<file path="config.mk">
export PLATFORM = ihp-sg13g2
export DESIGN_NAME = rx_data_capture
export DESIGN_NICKNAME = d
export VERILOG_FILES = /design/src/rtl/rx_data_capture_pkg.sv /design/src/rtl/rx_parity_checker.sv /design/src/rtl/rx_data_capture.sv
export SDC_FILE = /design/constraint.sdc
export NUM_CORES = 1
export LEC_CHECK = 0
export BUFFER_PORTS_ARGS = -buffer_cell sg13g2_buf_4
export CAP_MARGIN = 10
export CORE_UTILIZATION = 50
export CTS_CLUSTER_DIAMETER = 60
export DETAILED_ROUTE_END_ITERATION = 12
export PLACE_DENSITY = 0.71
export SYNTH_ARGS = -nofsm -noshare
export SYNTH_HDL_FRONTEND = slang
export SYNTH_SLANG_ARGS = --single-unit
</file>
<file path="constraint.sdc">
create_clock -name clk -period 1.8 [get_ports clk]
set_clock_uncertainty 0.2 [all_clocks]
set_input_delay 0.36 -clock clk [delete_from_list [all_inputs] [get_ports clk]]
set_output_delay 0.36 -clock clk [all_outputs]
set_load 0.03 [all_outputs]
</file>
<file path="src/rtl/rx_data_capture_pkg.sv">
// Shared constants for the UART receive path: FSM state encodings, default frame width, parity types.
package rx_data_capture_pkg;

    localparam int RX_DEFAULT_DATA_WIDTH = 8;

    localparam int RX_PARITY_EVEN = 0;
    localparam int RX_PARITY_ODD  = 1;

    typedef enum logic [2:0] {
        RX_ST_IDLE   = 3'd0,
        RX_ST_START  = 3'd1,
        RX_ST_DATA   = 3'd2,
        RX_ST_PARITY = 3'd3,
        RX_ST_STOP   = 3'd4
    } rx_state_e;

endpackage

</file>
<file path="src/rtl/rx_parity_checker.sv">
// Combinational parity check: flags a mismatch between the received parity bit and the data word.
module rx_parity_checker
    import rx_data_capture_pkg::*;
#(
    parameter int DATA_WIDTH = RX_DEFAULT_DATA_WIDTH,
    parameter int PARITY_ODD = RX_PARITY_EVEN
) (
    input  logic [DATA_WIDTH-1:0] data,
    input  logic                  parity_rx,
    output logic                  mismatch
);

    logic expected;

    always_comb begin
        expected = (^data) ^ (PARITY_ODD != 0);
        mismatch = parity_rx ^ expected;
    end

endmodule

</file>
<file path="src/rtl/rx_data_capture.sv">
// UART Rx datapath: shifts data bits LSB-first, captures parity, presents the byte through a valid/ready holding register.
// Optional build macro RX_OVERRUN_STICKY_EN makes overrun hold until reset instead of pulsing for one cycle.
module rx_data_capture
    import rx_data_capture_pkg::*;
#(
    parameter int INPUT_DATA_WIDTH = RX_DEFAULT_DATA_WIDTH,
    parameter int PARITY_ENABLED   = 1,
    parameter int PARITY_ODD       = RX_PARITY_EVEN
) (
    input  logic                        clk,
    input  logic                        reset,
    input  logic                        serial_in,
    input  logic                        sampling_strobe,
    input  logic                        data_is_available,
    input  logic                        is_parity_stage,
    input  logic                        data_is_valid,
    output logic [INPUT_DATA_WIDTH-1:0] rx_data_out,
    output logic                        rx_valid,
    input  logic                        rx_ready,
    output logic                        parity_error,
    output logic                        overrun
);

    localparam int W     = INPUT_DATA_WIDTH;
    localparam int CNT_W = $clog2(W + 1);
    localparam logic [CNT_W-1:0] CNT_FULL = CNT_W'(W);

    logic [W-1:0]     shift_reg_q, shift_reg_d;
    logic [CNT_W-1:0] bit_cnt_q, bit_cnt_d;
    logic             parity_rx_q, parity_rx_d;
    logic [W-1:0]     rx_data_q, rx_data_d;
    logic             rx_valid_q, rx_valid_d;
    logic             parity_error_q, parity_error_d;
    logic             overrun_q, overrun_d;

    logic mismatch;
    logic frame_done;
    logic can_load;
    logic drop;

    rx_parity_checker #(
        .DATA_WIDTH (W),
        .PARITY_ODD (PARITY_ODD)
    ) u_parity (
        .data      (shift_reg_q),
        .parity_rx (parity_rx_q),
        .mismatch  (mismatch)
    );

    always_comb begin
        shift_reg_d    = shift_reg_q;
        bit_cnt_d      = bit_cnt_q;
        parity_rx_d    = parity_rx_q;
        rx_data_d      = rx_data_q;
        rx_valid_d     = rx_valid_q;
        parity_error_d = parity_error_q;

        frame_done = data_is_valid && (bit_cnt_q == CNT_FULL);
        can_load   = !rx_valid_q || rx_ready;
        drop       = frame_done && !can_load;

        if (sampling_strobe && data_is_available) begin
            shift_reg_d = {serial_in, shift_reg_q[W-1:1]};
            if (bit_cnt_q != CNT_FULL) begin
                bit_cnt_d = bit_cnt_q + CNT_W'(1);
            end
        end
        if (sampling_strobe && is_parity_stage) begin
            parity_rx_d = serial_in;
        end

        // Any end-of-frame pulse restarts the frame, including truncated ones.
        if (data_is_valid) begin
            bit_cnt_d   = '0;
            parity_rx_d = 1'b0;
        end

        if (frame_done && can_load) begin
            rx_valid_d     = 1'b1;
            rx_data_d      = shift_reg_q;
            parity_error_d = (PARITY_ENABLED != 0) && mismatch;
        end else if (rx_valid_q && rx_ready) begin
            rx_valid_d = 1'b0;
        end

`ifdef RX_OVERRUN_STICKY_EN
        overrun_d = overrun_q || drop;
`else
        overrun_d = drop;
`endif
    end

    always_ff @(posedge clk) begin
        if (reset) begin
            shift_reg_q    <= '0;
            bit_cnt_q      <= '0;
            parity_rx_q    <= 1'b0;
            rx_data_q      <= '0;
            rx_valid_q     <= 1'b0;
            parity_error_q <= 1'b0;
            overrun_q      <= 1'b0;
        end else begin
            shift_reg_q    <= shift_reg_d;
            bit_cnt_q      <= bit_cnt_d;
            parity_rx_q    <= parity_rx_d;
            rx_data_q      <= rx_data_d;
            rx_valid_q     <= rx_valid_d;
            parity_error_q <= parity_error_d;
            overrun_q      <= overrun_d;
        end
    end

    assign rx_data_out  = rx_data_q;
    assign rx_valid     = rx_valid_q;
    assign parity_error = parity_error_q;
    assign overrun      = overrun_q;

endmodule
</file>
==> flow_metrics.tcl <==
set metrics [dict create \
    outcome "complete, no violations" \
    syn_area_per_cell_um2 17.3 \
    crit_family "simple AND/OR/NAND/NOR gates" \
    relSlewSlack 0.913 \
    worst_ep_required_time_ns 1.68 \
    ctsResizeCount 0 \
    cts.path.max_buffers 2 \
    clock_power_share 0.179 \
    arrival_ns 1.13 \
    power_frac_comb 0.038 \
    synthCells 118 \
    grt_pass1_wl_mm 5.28 \
    path_max_fanout 6 \
    final_util 0.654 \
    worstPathCellList "inv_4 > nor3_2 > nand3_1 > buf_1 > nand3_1 > nand3_1" \
    synth_top_cell_by_area "dfrbpq_1" \
    whs_ns 0.105 \
    slowest_stage "nand3_1" \
    rows 16 \
    timing.final.ws_setup_ns 0.551 \
    cts_setup_buffers 0 \
    drc 0 \
    ys_seq_area_frac 0.577 \
    cap_viol_max_count 0 \
    first_iter_violations 62 \
    worstMarginPinSlew_ns 0.218 \
    tns_ns 0 \
    worst-path-buf-inv 2 \
    placed_area_um2 2460 \
    area_delta_synth_final_pct 23.1 \
    end_kind "flip-flop" \
    mappedNetlistArea_um2 2040 \
    cts-root-buf "buf_2" \
    worst_path_largest_cell_delay_ns 0.23 \
    clk_pin_slew_worst_paths_ns 0.07 \
    final_layout_size_suffix_gt1_frac 0.152 \
    htreeDepth 2 \
    path_common_cell "nand3_1" \
    layout.cells.non_filler 165 \
    drv_fanout 0 \
    irDropWorstVdd_uv 2230 \
    die_y_um 98.8 \
    grt_max_degree 9 \
    slew_violations 0 \
    synth_seq_cells 24 \
    yosys_warnings 1 \
    p_leak_nw 91.9 \
    antenna_found_initial 0 \
    drt-pass1-iter-count 4 \
    first_global_vias 875 \
    dieArea_um2 9770 \
    period_needed_ns 1.25 \
    place_hpwl_mm 2.51 \
    critPathLaunchType "flip-flop" \
    gp_congestion 0.504 \
    core_um2 3830 \
    wl_mm 3.08 \
    cts_buffers 5 \
    port_buffers 18 \
    hold_path.class "in -> reg" \
    initial_core_util 0.532 \
    powerDensity_nw_per_um2 366 \
    period_share 0.694 \
    dp.cells 160 \
    design_area_um2 2510 \
    dpl_worst_slack_ns 0.338 \
    grt.total_usage 0.0505 \
    vias 832 \
    total_power_mw 0.918 \
    hold_viol 0 \
    n_fill_cell 207 \
    grt_overflow 0 \
    final-seq-area_um2 1180 \
    taps 0 \
    setup_viol 0 \
    yosys.area.top_type_share 0.577 \
    clock_latency_ns 0.20 \
    swShare 0.143 \
    max_freq_ghz 0.801 \
    netlist_top_cells_area "dfrbpq_1 58%, nand2_1 13%, a21oi_1 8.5%" \
    worstSetupPathType "reg -> reg" \
    rsz0062_at_grt "false" \
    intPower_mw 0.787 \
    ant_nets 0 \
    cts_tree "built" \
    wl_per_cell_um 18.7 \
    cts.sinks 24 \
    design.portCount 19 \
    vias_per_cell 5.04 \
    ys_types 20 \
    multi_input_area_um2 784 \
    cts_hold_buf 0 \
    seqPwrFrac 0.783 \
    die_w_um 98.8 \
    p_switching_mw 0.131 \
    fin_nets 175 \
    antenna_cells 0 \
]
[cell families after synthesis]
group / synth area share
xor+xnor: 0.0712
simple gates: 0.229
buf+inv: 0.0347
flops: 0.577
other cells: 0.00356
compound gates: 0.0846
[area by class of cell]
type                       count  share of cell area
sequential                    24               0.469
clock buffer                   5              0.0181
timing repair buffer          25               0.124
inverter                       2             0.00651
tie                           24              0.0695
multi-input combinational     85               0.313
[power groups by stage]
| stage | Clock [mW] | Sequential, mW | Combinational, mW |
|---|---|---|---|
| 2_1_floorplan | 0 | 0.733 | 0.0201 |
| 3_3_place_gp | 0 | 0.734 | 0.0331 |
| 3_5_place_dp | 0 | 0.734 | 0.0339 |
| 4_1_cts | 0.170 | 0.718 | 0.0340 |
| 5_1_grt | 0.194 | 0.716 | 0.0394 |
| 6_report | 0.164 | 0.719 | 0.0346 |
[per-layer routing]
layer   GRT usage  vias to the layer above  wire length, um
Metal5          0                        -                0
Metal3     0.0713                        2             1210
Metal4          0                        0                6
Metal2      0.140                      348             1870
Metal1          -                      482                -
[worst reg2reg max path: stages (launching register included)]
cell and delay (ns):
dfrbpq_1 0.21, inv_4 0.03, nor3_2 0.15, nand3_1 0.23, buf_1 0.17, nand3_1 0.07
nand3_1 0.07
[flip-flops by register name, summed over array words and instances, names as in the netlist]
name	count
overrun	1
rx_data_out	8
shift_reg_q	8
parity_error	1
parity_rx_q	1
bit_cnt_q	4
rx_valid	1
[layout by cell type, fill, tap and decap left out]
cell	n
a21oi_1	19
and2_1	1
and3_1	2
buf_1	7
buf_2	5
buf_4	18
dfrbpq_1	24
inv_1	1
inv_4	1
nand2_1	36
nand2b_1	1
nand3_1	4
nand4_1	2
nor2b_1	1
nor3_1	7
nor3_2	1
or4_1	1
tiehi	24
xnor2_1	8
xor2_1	2
[synthesized netlist by cell type (all sizes together)]
cell,number
or4,1
nand3,4
nand2,36
xnor2,8
and3,2
nand2b,1
and2,1
nor2b,1
inv,2
dfrbpq,24
buf,6
a21oi,19
nand4,2
nor3,8
tiehi,1
xor2,2
[worst paths after layout]
path / start / to / slack (ns) / depth (start not counted)
max: bit_cnt_q[3]$_SDFFE_PP0P_ / parity_error$_SDFFE_PP0P_ / 0.55 / 6
min reg2reg: rx_data_out[4]$_SDFFE_PP0P_ / rx_data_out[4]$_SDFFE_PP0P_ / 0.11 / 2
min: data_is_valid / parity_rx_q$_SDFFE_PP0P_ / 0.11 / 2
max reg2reg: bit_cnt_q[3]$_SDFFE_PP0P_ / parity_error$_SDFFE_PP0P_ / 0.55 / 6
Note: power is estimated with default switching activity, not from simulation.
